### config.mk
export PLATFORM = asap7
export DESIGN_NAME = mem_arbiter
export DESIGN_NICKNAME = d
export VERILOG_FILES = /design/src/rtl/mem_arbiter.sv
export SDC_FILE = /design/constraint.sdc
export NUM_CORES = 1
export LEC_CHECK = 0
export ABC_CLOCK_PERIOD_IN_PS = 475
export BUFFER_PORTS_ARGS = -buffer_cell BUFx2_ASAP7_75t_R
export CAP_MARGIN = 15
export CORE_UTILIZATION = 30
export CORNER = WC
export DETAILED_ROUTE_END_ITERATION = 6
export GPL_TIMING_DRIVEN = 1
export PLACE_DENSITY = 0.56
export SLEW_MARGIN = 20
export SYNTH_ARGS = -nofsm -noshare
export SYNTH_HDL_FRONTEND = slang
export SYNTH_SLANG_ARGS = --single-unit
### constraint.sdc
# times in ps, capacitances in fF
create_clock -name CLK -period 475 [get_ports CLK]
set_input_delay 95 -clock CLK [delete_from_list [all_inputs] [get_ports CLK]]
set_output_delay 95 -clock CLK [all_outputs]
set_load 0.5 [all_outputs]
### src/rtl/mem_arbiter.sv
// Two-requester memory arbiter: instruction fetch vs. data port sharing one memory port.
// Data wins in IDLE unless it has starved fetch for MAX_DM_STREAK consecutive grants.
module mem_arbiter #(
  parameter int LATENCY       = 2,
  parameter int MAX_DM_STREAK = 4
) (
  input  logic        CLK,
  input  logic        RESET,
  input  logic        IF_REQ,
  input  logic [31:0] IF_ADDR,
  output logic        IF_GNT,
  output logic        IF_VALID,
  output logic [31:0] IF_RDATA,
  input  logic        DM_REQ,
  input  logic        DM_WE,
  input  logic [31:0] DM_ADDR,
  input  logic [31:0] DM_WDATA,
  input  logic [2:0]  DM_FUNC3,
  output logic        DM_GNT,
  output logic        DM_VALID,
  output logic [31:0] DM_RDATA,
  output logic        MEM_EN,
  output logic        MEM_WE,
  output logic [31:0] MEM_ADDR,
  output logic [31:0] MEM_WDATA,
  output logic [2:0]  MEM_FUNC3,
  input  logic [31:0] MEM_RDATA,
  output logic        BUSY
);

  localparam logic [1:0] IDLE   = 2'd0;
  localparam logic [1:0] ACC_IF = 2'd1;
  localparam logic [1:0] ACC_DM = 2'd2;

  localparam logic [2:0] CNT_LOAD   = 3'(LATENCY - 1);
  localparam logic [3:0] STREAK_MAX = 4'(MAX_DM_STREAK);

  logic [1:0]  state;
  logic [2:0]  cnt;
  logic [3:0]  streak;
  logic [31:0] acc_addr;
  logic [31:0] acc_wdata;
  logic        acc_we;
  logic [2:0]  acc_func3;
  logic        idle;
  logic        if_wins;

  assign idle = (state == IDLE);
  assign BUSY = !idle;

  always_comb begin
    if_wins = IF_REQ && (!DM_REQ || (streak >= STREAK_MAX));
    IF_GNT  = !RESET && idle && if_wins;
    DM_GNT  = !RESET && idle && DM_REQ && !if_wins;
  end

  always_comb begin
    MEM_EN    = 1'b0;
    MEM_WE    = 1'b0;
    MEM_ADDR  = '0;
    MEM_WDATA = '0;
    MEM_FUNC3 = '0;
    if (!idle) begin
      MEM_EN    = 1'b1;
      MEM_WE    = acc_we;
      MEM_ADDR  = acc_addr;
      MEM_WDATA = acc_wdata;
      MEM_FUNC3 = acc_func3;
    end
  end

  always_ff @(posedge CLK) begin
    if (RESET) begin
      state     <= IDLE;
      cnt       <= '0;
      streak    <= '0;
      acc_addr  <= '0;
      acc_wdata <= '0;
      acc_we    <= 1'b0;
      acc_func3 <= '0;
      IF_RDATA  <= '0;
      DM_RDATA  <= '0;
      IF_VALID  <= 1'b0;
      DM_VALID  <= 1'b0;
    end else begin
      IF_VALID <= 1'b0;
      DM_VALID <= 1'b0;
      case (state)
        IDLE: begin
          if (DM_GNT) begin
            acc_addr  <= DM_ADDR;
            acc_wdata <= DM_WDATA;
            acc_we    <= DM_WE;
            acc_func3 <= DM_FUNC3;
            cnt       <= CNT_LOAD;
            state     <= ACC_DM;
            if (streak != 4'hF) streak <= streak + 4'd1;
          end else if (IF_GNT) begin
            acc_addr  <= IF_ADDR;
            acc_wdata <= '0;
            acc_we    <= 1'b0;
            acc_func3 <= 3'b010;
            cnt       <= CNT_LOAD;
            state     <= ACC_IF;
            streak    <= '0;
          end else if (!DM_REQ) begin
            streak <= '0;
          end
        end
        ACC_IF, ACC_DM: begin
          if (cnt == '0) begin
            state <= IDLE;
            if (state == ACC_IF) begin
              IF_RDATA <= MEM_RDATA;
              IF_VALID <= 1'b1;
            end else begin
              DM_RDATA <= acc_we ? '0 : MEM_RDATA;
              DM_VALID <= 1'b1;
            end
          end else begin
            cnt <= cnt - 3'd1;
          end
        end
        default: state <= IDLE;
      endcase
    end
  end

endmodule

==> flow_summary.yaml, run 1 <==
outcome:
  outcome: "finished, final reports clean"
clock_network:
  clkLatencyLatePin_ps: 126
  h-tree-depth: 4
  path_clk_slew_ps: 23
  cts_tree: "done"
  clock_sinks: 143
  root_buffer: "BUFx4"
  clockBufferDepth: 2
  cts_made_buffers: 17
synth:
  syn-instance-count: 803
  yosys_warnings: 1
  yosysMostFrequentCell: "DFFHQNx1"
  synth_area_um2: 100
  ys_seq_area_frac: 0.417
  syn_avg_cell_area_um2: 0.125
  syn_nets: 939
  ys_types: 31
  synth_area_leader_cell: "DFFHQNx1"
  ys_ff_latch: 143
  ys_async_sr_fraction: 0
  synthTopCellsByCount: "143 x DFFHQNx1, 112 x INVx1, 78 x BUFx2, 71 x NOR2x1, 70 x OA211x2"
  synth.area.top_cells: "DFFHQNx1 42%, OA211x2 8.2%, NOR2x1 6.2%"
  yosysTopAreaCellShare: 0.417
  synth-main-ff-cell: "DFFHQNx1"
die:
  die_area_um2: 411
  row_count: 67
  coreArea_um2: 329
  io_pins: 274
  die_y_um: 20.3
  die_w_um: 20.3
  initial_core_util: 0.304
worst_setup_path:
  path_max_fanout: 19
  path_cells: "AND2x6 -> BUFx6f -> NOR2x1 -> BUFx2"
  cp.arrival_ps: 375
  crit_type: "flip-flop to output pin"
  worst_path_max_delay_cell: "DFFHQNx1"
  crit_required_ps: 380
  max_stage_delay_ps: 84
  endpoint_kind: "output pin"
  start_kind: "flip-flop"
sta:
  maxSlewViolCount: 0
  hold_viol_final: 0
  finalSetupTns_ps: 0
  tightest_slew_ps: 196
  setup_ws_ps: 4.65
  period_needed_ps: 470
  max_freq_ghz: 2.13
  fin_crit_sh: 0.990
  slew_headroom: 0.387
  setup_viol: 0
  rsz0062_at_grt: "true"
  clock_skew_ps: 8.71
  hold_ws_ps: 9.78
place:
  dp_slack_ps: 62.5
  numPortBuffers: 273
  gp_congestion: 0.553
  dpl.hpwl_um: 1810
drt:
  wl_m2_um: 1030
  ant_nets: 0
  drt-pass1-iter-count: 4
  drc_errors: 0
  vias: 7651
  wl_m3_um: 1050
  wl_m4_um: 365
  first_iter_violations: 171
  wl_per_cell_um: 2.17
  routed_via_density: 6.46
  wirelength_um: 2570
flow_run:
  maxCapViolations: 0
layout:
  n_antenna_cell: 0
  fill_cells: 1676
  fin_util: 0.389
  drive_gt1_frac: 0.514
  nets: 1173
  synthToLayoutAreaGrowth_pct: 28.1
power_and_ir_drop:
  cellPowerDensity_mw_per_mm2: 5720
  p_leak_nw: 1850
  vdd_drop_max_v: 0.00220
global_route:
  grt-ovfl-total: 0
  grt_usage: 0.0731
  grt_max_degree: 52
  grt_pass1_wl_um: 3760
  grt_pass1_vias: 7183
hold_path:
  hold_class: "input port to flip-flop"
## power breakdown
group / switching, mW / leakage, nW / internal (mW) / total (mW)
Combinational: 0.0534 / 1360 / 0.0609 / 0.116
Clock: 0.125 / 117 / 0.177 / 0.302
Sequential: 0.0105 / 377 / 0.304 / 0.315
## cell type report
type / instances / area, um^2 / area share
clock buffers: 23 / 4.84 / 0.0378
clock inverters: 9 / 2.00 / 0.0156
inverters: 114 / 5.13 / 0.0400
multi-input cells: 416 / 43.5 / 0.339
flip-flops and latches: 143 / 41.7 / 0.325
well taps: 134 / 3.91 / 0.0305
repair buffers: 345 / 27.1 / 0.211
## worst paths after layout
path                 startpoint  cells after the start  slack (ps)           end
setup / recovery       state[1]                      4           5  MEM_ADDR[21]
hold / removal    MEM_RDATA[20]                      2          10  DM_RDATA[20]
setup reg to reg       state[1]                      7          26  IF_RDATA[10]
hold reg to reg          cnt[2]                      2         105        cnt[2]
## cell usage in the layout (no fill, tap or decap), types with 18 or more instances in the layout
cell	synthesis	final
INVx1	112	111
AND2x4	11	28
AO32x1	35	35
AOI21x1	35	35
DFFHQNx1	143	143
BUFx2	78	314
BUFx10	0	18
AO21x1	34	34
AND2x2	65	48
OA211x2	70	70
NAND2x1	36	35
OR4x1	33	33
NOR2x1	71	71
## state kept, by name, summed over array words and instances, names as in the netlist, 2 cells and up
register and flops:
DM_RDATA 32, IF_RDATA 32, acc_addr 32, acc_func3 3, acc_wdata 32, cnt 3
state 2, streak 4
## worst max-delay path: cells and delay by family (launching register included)
kind | cells | cell delay, ps
buffers and inverters | 2 | 82
DFF | 1 | 84
and+or+nand+nor | 2 | 76
## cell families (layout without fill, tap and decap cells)
family          Yosys count  after routing  share of synthesized area
xor+xnor                  1              1                    0.00160
simple gates            231            232                      0.216
flops                   143            143                      0.417
buf+inv                 245            491                      0.161
compound gates          183            183                      0.205
## metal layers
| layer | part of all wire | GRT usage | vias up |
|---|---|---|---|
| M3 | 0.41 | 0.123 | 509 |
| M5 | 0.048 | 0.0269 | 0 |
| M1 | - | - | 3058 |
| M2 | 0.40 | 0.162 | 3953 |
| M4 | 0.14 | 0.0519 | 131 |
| M7 | 0 | 0 | - |
| M6 | 0 | 0 | 0 |
## through the flow
stage | power, mW | instance area (um^2) | std cells
global route | 0.755 | 128 | 1184
global placement | 0.429 | 115 | 1106
detailed placement | 0.429 | 115 | 1106
CTS | 0.732 | 124 | 1156
floorplan | 0.408 | 100 | 803
finish | 0.733 | 128 | 1184
## repair_timing
action / in CTS / in global routing
resized for setup: 12 / 56
setup endpoints to repair: 58 / 57
pin swaps: 2 / 10
gates cloned: 2 / 2
setup buffers: 6 / 5
hold buffers: 10 / 21
endpoints found under the hold margin: 10 / 21
(Power assumes the default switching activity.)
==> run 2: changes to the inputs <==
- BUFFER_PORTS_ARGS: -buffer_cell BUFx2_ASAP7_75t_R -> not set
- DONT_BUFFER_PORTS: not set -> 1
- PLACE_DENSITY: 0.56 -> 0.48
- RECOVER_POWER: not set -> 100
- SKIP_LAST_GASP: not set -> 1
==> run 2 against run 1 <==
Effect of this change:
- cell count decreased by 15%
- maximum frequency increased by 2.1%
- first-iteration DRC count decreased by 19%
- critical path depth unchanged
- clock power increased by 7.3%
- total power about the same
- sequential share of layout area increased by 4.6 points
- global-route usage decreased by 0.29 points
- final area decreased by 12%
- non-clock buffer count decreased by 181
- highest routed layer unchanged
- count of clock-buffer cells in the layout increased by 7
- register-to-register slack improved by 8 ps
==> flow_summary.yaml, run 2 (same netlist as run 1, synthesis figures left out) <==
clock_network:
  clkLatencyLatePin_ps: 126
  cts_made_buffers: 17
  cts_tree: "done"
  h-tree-depth: 4
  root_buffer: "BUFx4"
  clockBufferDepth: 2
  clock_sinks: 143
  path_clk_slew_ps: 24
place:
  placed_cell_area_um2: 94.9
  gp_congestion: 0.553
  dpl.hpwl_um: 1630
  numPortBuffers: 0
die:
  die_w_um: 20.3
  die_y_um: 20.3
  die_area_um2: 411
  initial_core_util: 0.304
  row_count: 67
  io_pins: 274
  coreArea_um2: 329
power_and_ir_drop:
  cellPowerDensity_mw_per_mm2: 6520
  p_total_mw: 0.732
  vdd_drop_max_v: 0.00211
  p_leak_nw: 1480
worst_setup_path:
  ff2ff_setup_slack_ps: 34
  path_cells: "AND2x4 -> INVx2 -> BUFx10 -> AND2x2"
  crit_buf_inv: 2
  max_stage_delay_ps: 87
  rr_startpoint: "cnt[0]"
  worst_path_max_delay_cell: "DFFHQNx1"
  crit_type: "flip-flop to output pin"
  start_kind: "flip-flop"
  rr_endpoint: "DM_RDATA[24]"
  rr_worst_depth: 6
  cp.arrival_ps: 366
  path_max_fanout: 27
  endpoint_kind: "output pin"
  crit_required_ps: 380
  cpLargestDelayFamily: "flip-flops"
layout:
  fin_area_um2: 112
  nets: 991
  n_antenna_cell: 0
  drive_gt1_frac: 0.411
  final_common_cell: "BUFx2"
  layout_common_cells: "151 x BUFx2, 143 x DFFHQNx1, 112 x INVx1"
  synthToLayoutAreaGrowth_pct: 12.2
  fill_cells: 1568
global_route:
  grt-ovfl-total: 0
  grt_usage: 0.0703
  grt_pass1_wl_um: 3600
  grt_max_degree: 69
  grt_pass1_vias: 6764
drt:
  wirelength_um: 2440
  drt-pass1-iter-count: 4
  routed_via_density: 6.98
  vias: 6994
  drc_errors: 0
  ant_nets: 0
  wl_per_cell_um: 2.44
  first_iter_violations: 139
sta:
  max_freq_ghz: 2.17
  hold_viol_final: 0
  maxSlewViolCount: 0
  rsz0062_at_grt: "true"
  slew_headroom: 0.226
  period_needed_ps: 461
  clock_skew_ps: 7.82
  setup_viol: 0
  fin_crit_sh: 0.969
  tightest_slew_ps: 248
outcome:
  outcome: "finished, final reports clean"
hold_path:
  worstHoldPathCells: 2
  hold_class: "input port to flip-flop"
  min_from: "RESET"
  min_delay_worst_endpoint: "acc_addr[25]"
flow_run:
  maxCapViolations: 0
-- run 2: repair_timing --
action,4_1_cts,5_1_grt
setup buffers,4,1
pin swaps,1,0
resized for setup,13,6
endpoints found under the hold margin,132,17
gates cloned,0,1
setup endpoints to repair,72,51
hold buffers,129,10
-- run 2: how the worst max path moves through the flow --
stage | start | end | cells after the start
2_1_floorplan | streak[2] | DM_GNT | 6
3_3_place_gp | state[1] | IF_RDATA[9] | 5
3_5_place_dp | state[1] | IF_RDATA[6] | 5
4_1_cts | state[0] | IF_GNT | 4
5_1_grt | state[0] | MEM_ADDR[20] | 3
6_report | state[0] | MEM_WDATA[14] | 4
-- run 2: area by class of cell --
cell class / instances / area, um^2 / share of cell area
multi-input combinational: 415 / 42.4 / 0.377
sequential: 143 / 41.7 / 0.371
timing repair buffer: 164 / 12.9 / 0.115
clock buffer: 30 / 6.18 / 0.0551
inverter: 114 / 5.03 / 0.0448
tap: 134 / 3.91 / 0.0348
clock inverter: 2 / 0.175 / 0.00156
-- run 2: worst register-to-register path, delay by kind of cell, from the launching register on --
| kind | cells | stage delay (ps) |
|---|---|---|
| AND/OR/NAND/NOR | 3 | 204 |
| flip-flops | 1 | 92 |
| buffers and inverters | 2 | 82 |
| AO/OA/AOI/OAI | 1 | 42 |
-- run 2: layer usage --
layer	global-route usage	wire length (um)	vias to the layer above
M2	0.153	963	3659
M6	0	0	0
M7	0	0	-
M3	0.125	1050	493
M4	0.0442	303	149
M5	0.0260	129	0
M1	-	-	2693
-- run 2: per-stage QoR --
stage | setup TNS [ps] | hold slack, ps | worst slack [ps] | utilization | instances
global route | -28.6 | -1.58 | -2.08 | 0.341 | 1002
floorplan | 0 | 97.3 | 59.9 | - | 803
detailed placement | 0 | 94.5 | 47.3 | 0.288 | 825
global placement | 0 | 94.3 | 54.7 | 0.288 | 825
finish | 0 | 9.32 | 14.5 | 0.341 | 1002
CTS | -28.6 | 0.225 | -5.94 | 0.338 | 990
-- run 2: where the power goes --
part / switching (mW) / total, mW / internal (mW)
registers: 0.0109 / 0.316 / 0.304
logic: 0.0457 / 0.0929 / 0.0462
clock network: 0.111 / 0.324 / 0.213
total: 0.167 / 0.732 / 0.564
==> run 3: changes to the inputs <==
- CORE_MARGIN: not set -> 0.5
- CORE_UTILIZATION: 30 -> 40
- PLACE_DENSITY: 0.48 -> 0.59
==> run 3 against run 2 <==
Effect of this change:
- sequential power is essentially flat
- first-iteration DRC count shrank 29%
- maximum frequency is essentially flat
==> flow_summary.yaml, run 3 (same netlist as run 1, synthesis figures left out) <==
worst_setup_path:
  worst_path_max_delay_cell: "DFFHQNx1"
  ff2ff_setup_slack_ps: 24
  crit_type: "flip-flop to output pin"
  crit_buf_inv: 2
  endpoint_kind: "output pin"
  path_cells: "AND2x4 -> INVx4 -> BUFx12f -> AND2x2"
  start_kind: "flip-flop"
  max_stage_delay_ps: 86
  crit_required_ps: 380
  cp.arrival_ps: 365
  path_max_fanout: 28
  cpLargestDelayFamily: "flip-flops"
place:
  numPortBuffers: 0
  gp_congestion: 0.561
  dp_slack_ps: 27.2
  dpl.hpwl_um: 1420
global_route:
  grt_pass1_vias: 6446
  grt-ovfl-total: 0
  grt_pass1_wl_um: 3160
  grt_usage: 0.0867
  grt_max_degree: 71
power_and_ir_drop:
  seq_power_share: 0.450
  p_leak_nw: 1360
  internal-power_mw: 0.530
  clock_power_share: 0.427
  cellPowerDensity_mw_per_mm2: 6560
  p_sw_frac: 0.241
  power.switching_mw: 0.169
  p_total_mw: 0.700
  p_comb_frac: 0.123
  vdd_drop_max_v: 0.00297
clock_network:
  path_clk_slew_ps: 23
  clkLatencyLatePin_ps: 121
  h-tree-depth: 4
  clock_sinks: 143
  cts_made_buffers: 17
  cts_tree: "done"
  clockBufferDepth: 2
  root_buffer: "BUFx4"
sta:
  setup_viol: 0
  setup_ws_ps: 14.9
  max_freq_ghz: 2.17
  tightest_slew_ps: 240
  period_needed_ps: 460
  hold_viol_final: 0
  hold_ws_ps: 7.67
  rsz0062_at_grt: "true"
  slew_headroom: 0.251
  fin_crit_sh: 0.969
  clock_skew_ps: 8.41
  maxSlewViolCount: 0
  finalSetupTns_ps: 0
layout:
  n_antenna_cell: 0
  synthToLayoutAreaGrowth_pct: 6.72
  nets: 927
  final_common_cell: "DFFHQNx1"
  layout_common_cells: "143 x DFFHQNx1, 112 x INVx1, 86 x BUFx2"
  drive_gt1_frac: 0.362
  fin_util: 0.433
drt:
  ant_nets: 0
  wl_per_cell_um: 2.25
  routed_via_density: 7.27
  drc_errors: 0
  first_iter_violations: 99
  vias: 6673
  wirelength_um: 2060
  drt-pass1-iter-count: 3
outcome:
  outcome: "finished, final reports clean"
die:
  coreArea_um2: 247
  io_pins: 274
  die_y_um: 16.8
  die_area_um2: 283
  die_w_um: 16.8
  row_count: 58
  initial_core_util: 0.405
flow_run:
  maxCapViolations: 0
hold_path:
  hold_class: "input port to flip-flop"
==> run 3: cell count changes in the layout (fill, tap and decap cells not counted), moves of 2 or more <==
cell | before | now
BUFx10 | 25 | 20
BUFx12f | 1 | 3
BUFx3 | 2 | 6
BUFx6f | 6 | 2
INVx6 | 0 | 2
BUFx4f | 3 | 1
BUFx2 | 151 | 86
==> run 3: repair_timing <==
action                                  CTS  global route
hold buffers                             66             8
endpoints found under the setup margin   61            46
pin swaps                                 1             1
hold endpoints to repair                103             8
setup buffers                             4             2
resized for setup                        13             2
==> run 3: layout make-up <==
type | count | area (um^2)
flip-flops and latches | 143 | 41.7
well taps | 116 | 3.38
inverters | 114 | 5.06
fillers | 1186 | 140
clock inverters | 7 | 0.933
clock buffers | 23 | 5.06
multi-input cells | 415 | 42.3
repair buffers | 100 | 8.34
==> run 3: worst register-to-register path, stage delays in order (launching register included) <==
cell	delay, ps
DFFHQNx1	86
BUFx2	43
INVx1	24
OR5x1	111
BUFx3	85
NAND2x1	37
OA211x2	43
==> run 3: worst paths after layout <==
path,from,endpoint,depth (start not counted)
worst max register to register,state[1],IF_RDATA[26],6
worst min-delay path,MEM_RDATA[26],DM_RDATA[26],2
worst max-delay path,state[1],MEM_WDATA[24],4
worst min register to register,cnt[2],cnt[2],2
==> run 3: power by group through the flow <==
stage | clock, mW | sequential [mW] | combinational (mW)
global placement | 0 | 0.325 | 0.0727
finish | 0.299 | 0.315 | 0.0861
detailed placement | 0 | 0.325 | 0.0737
CTS | 0.305 | 0.315 | 0.0848
global route | 0.314 | 0.316 | 0.0913
floorplan | 0 | 0.323 | 0.0849
==> run 3: layer usage <==
layer | GRT usage | wire (um) | up-vias
M6 | 0 | 0 | 0
M2 | 0.186 | 754 | 3435
M5 | 0.0363 | 126 | 0
M7 | 0 | 0 | -
M3 | 0.165 | 946 | 520
M4 | 0.0395 | 235 | 155
M1 | - | - | 2563
==> run 3: stage by stage <==
stage	std cells	instance area (um^2)
after CTS	906	106
final	918	107
after detailed placement	806	94.1
after global routing	918	107
after floorplan	803	100
after global placement	806	94.1
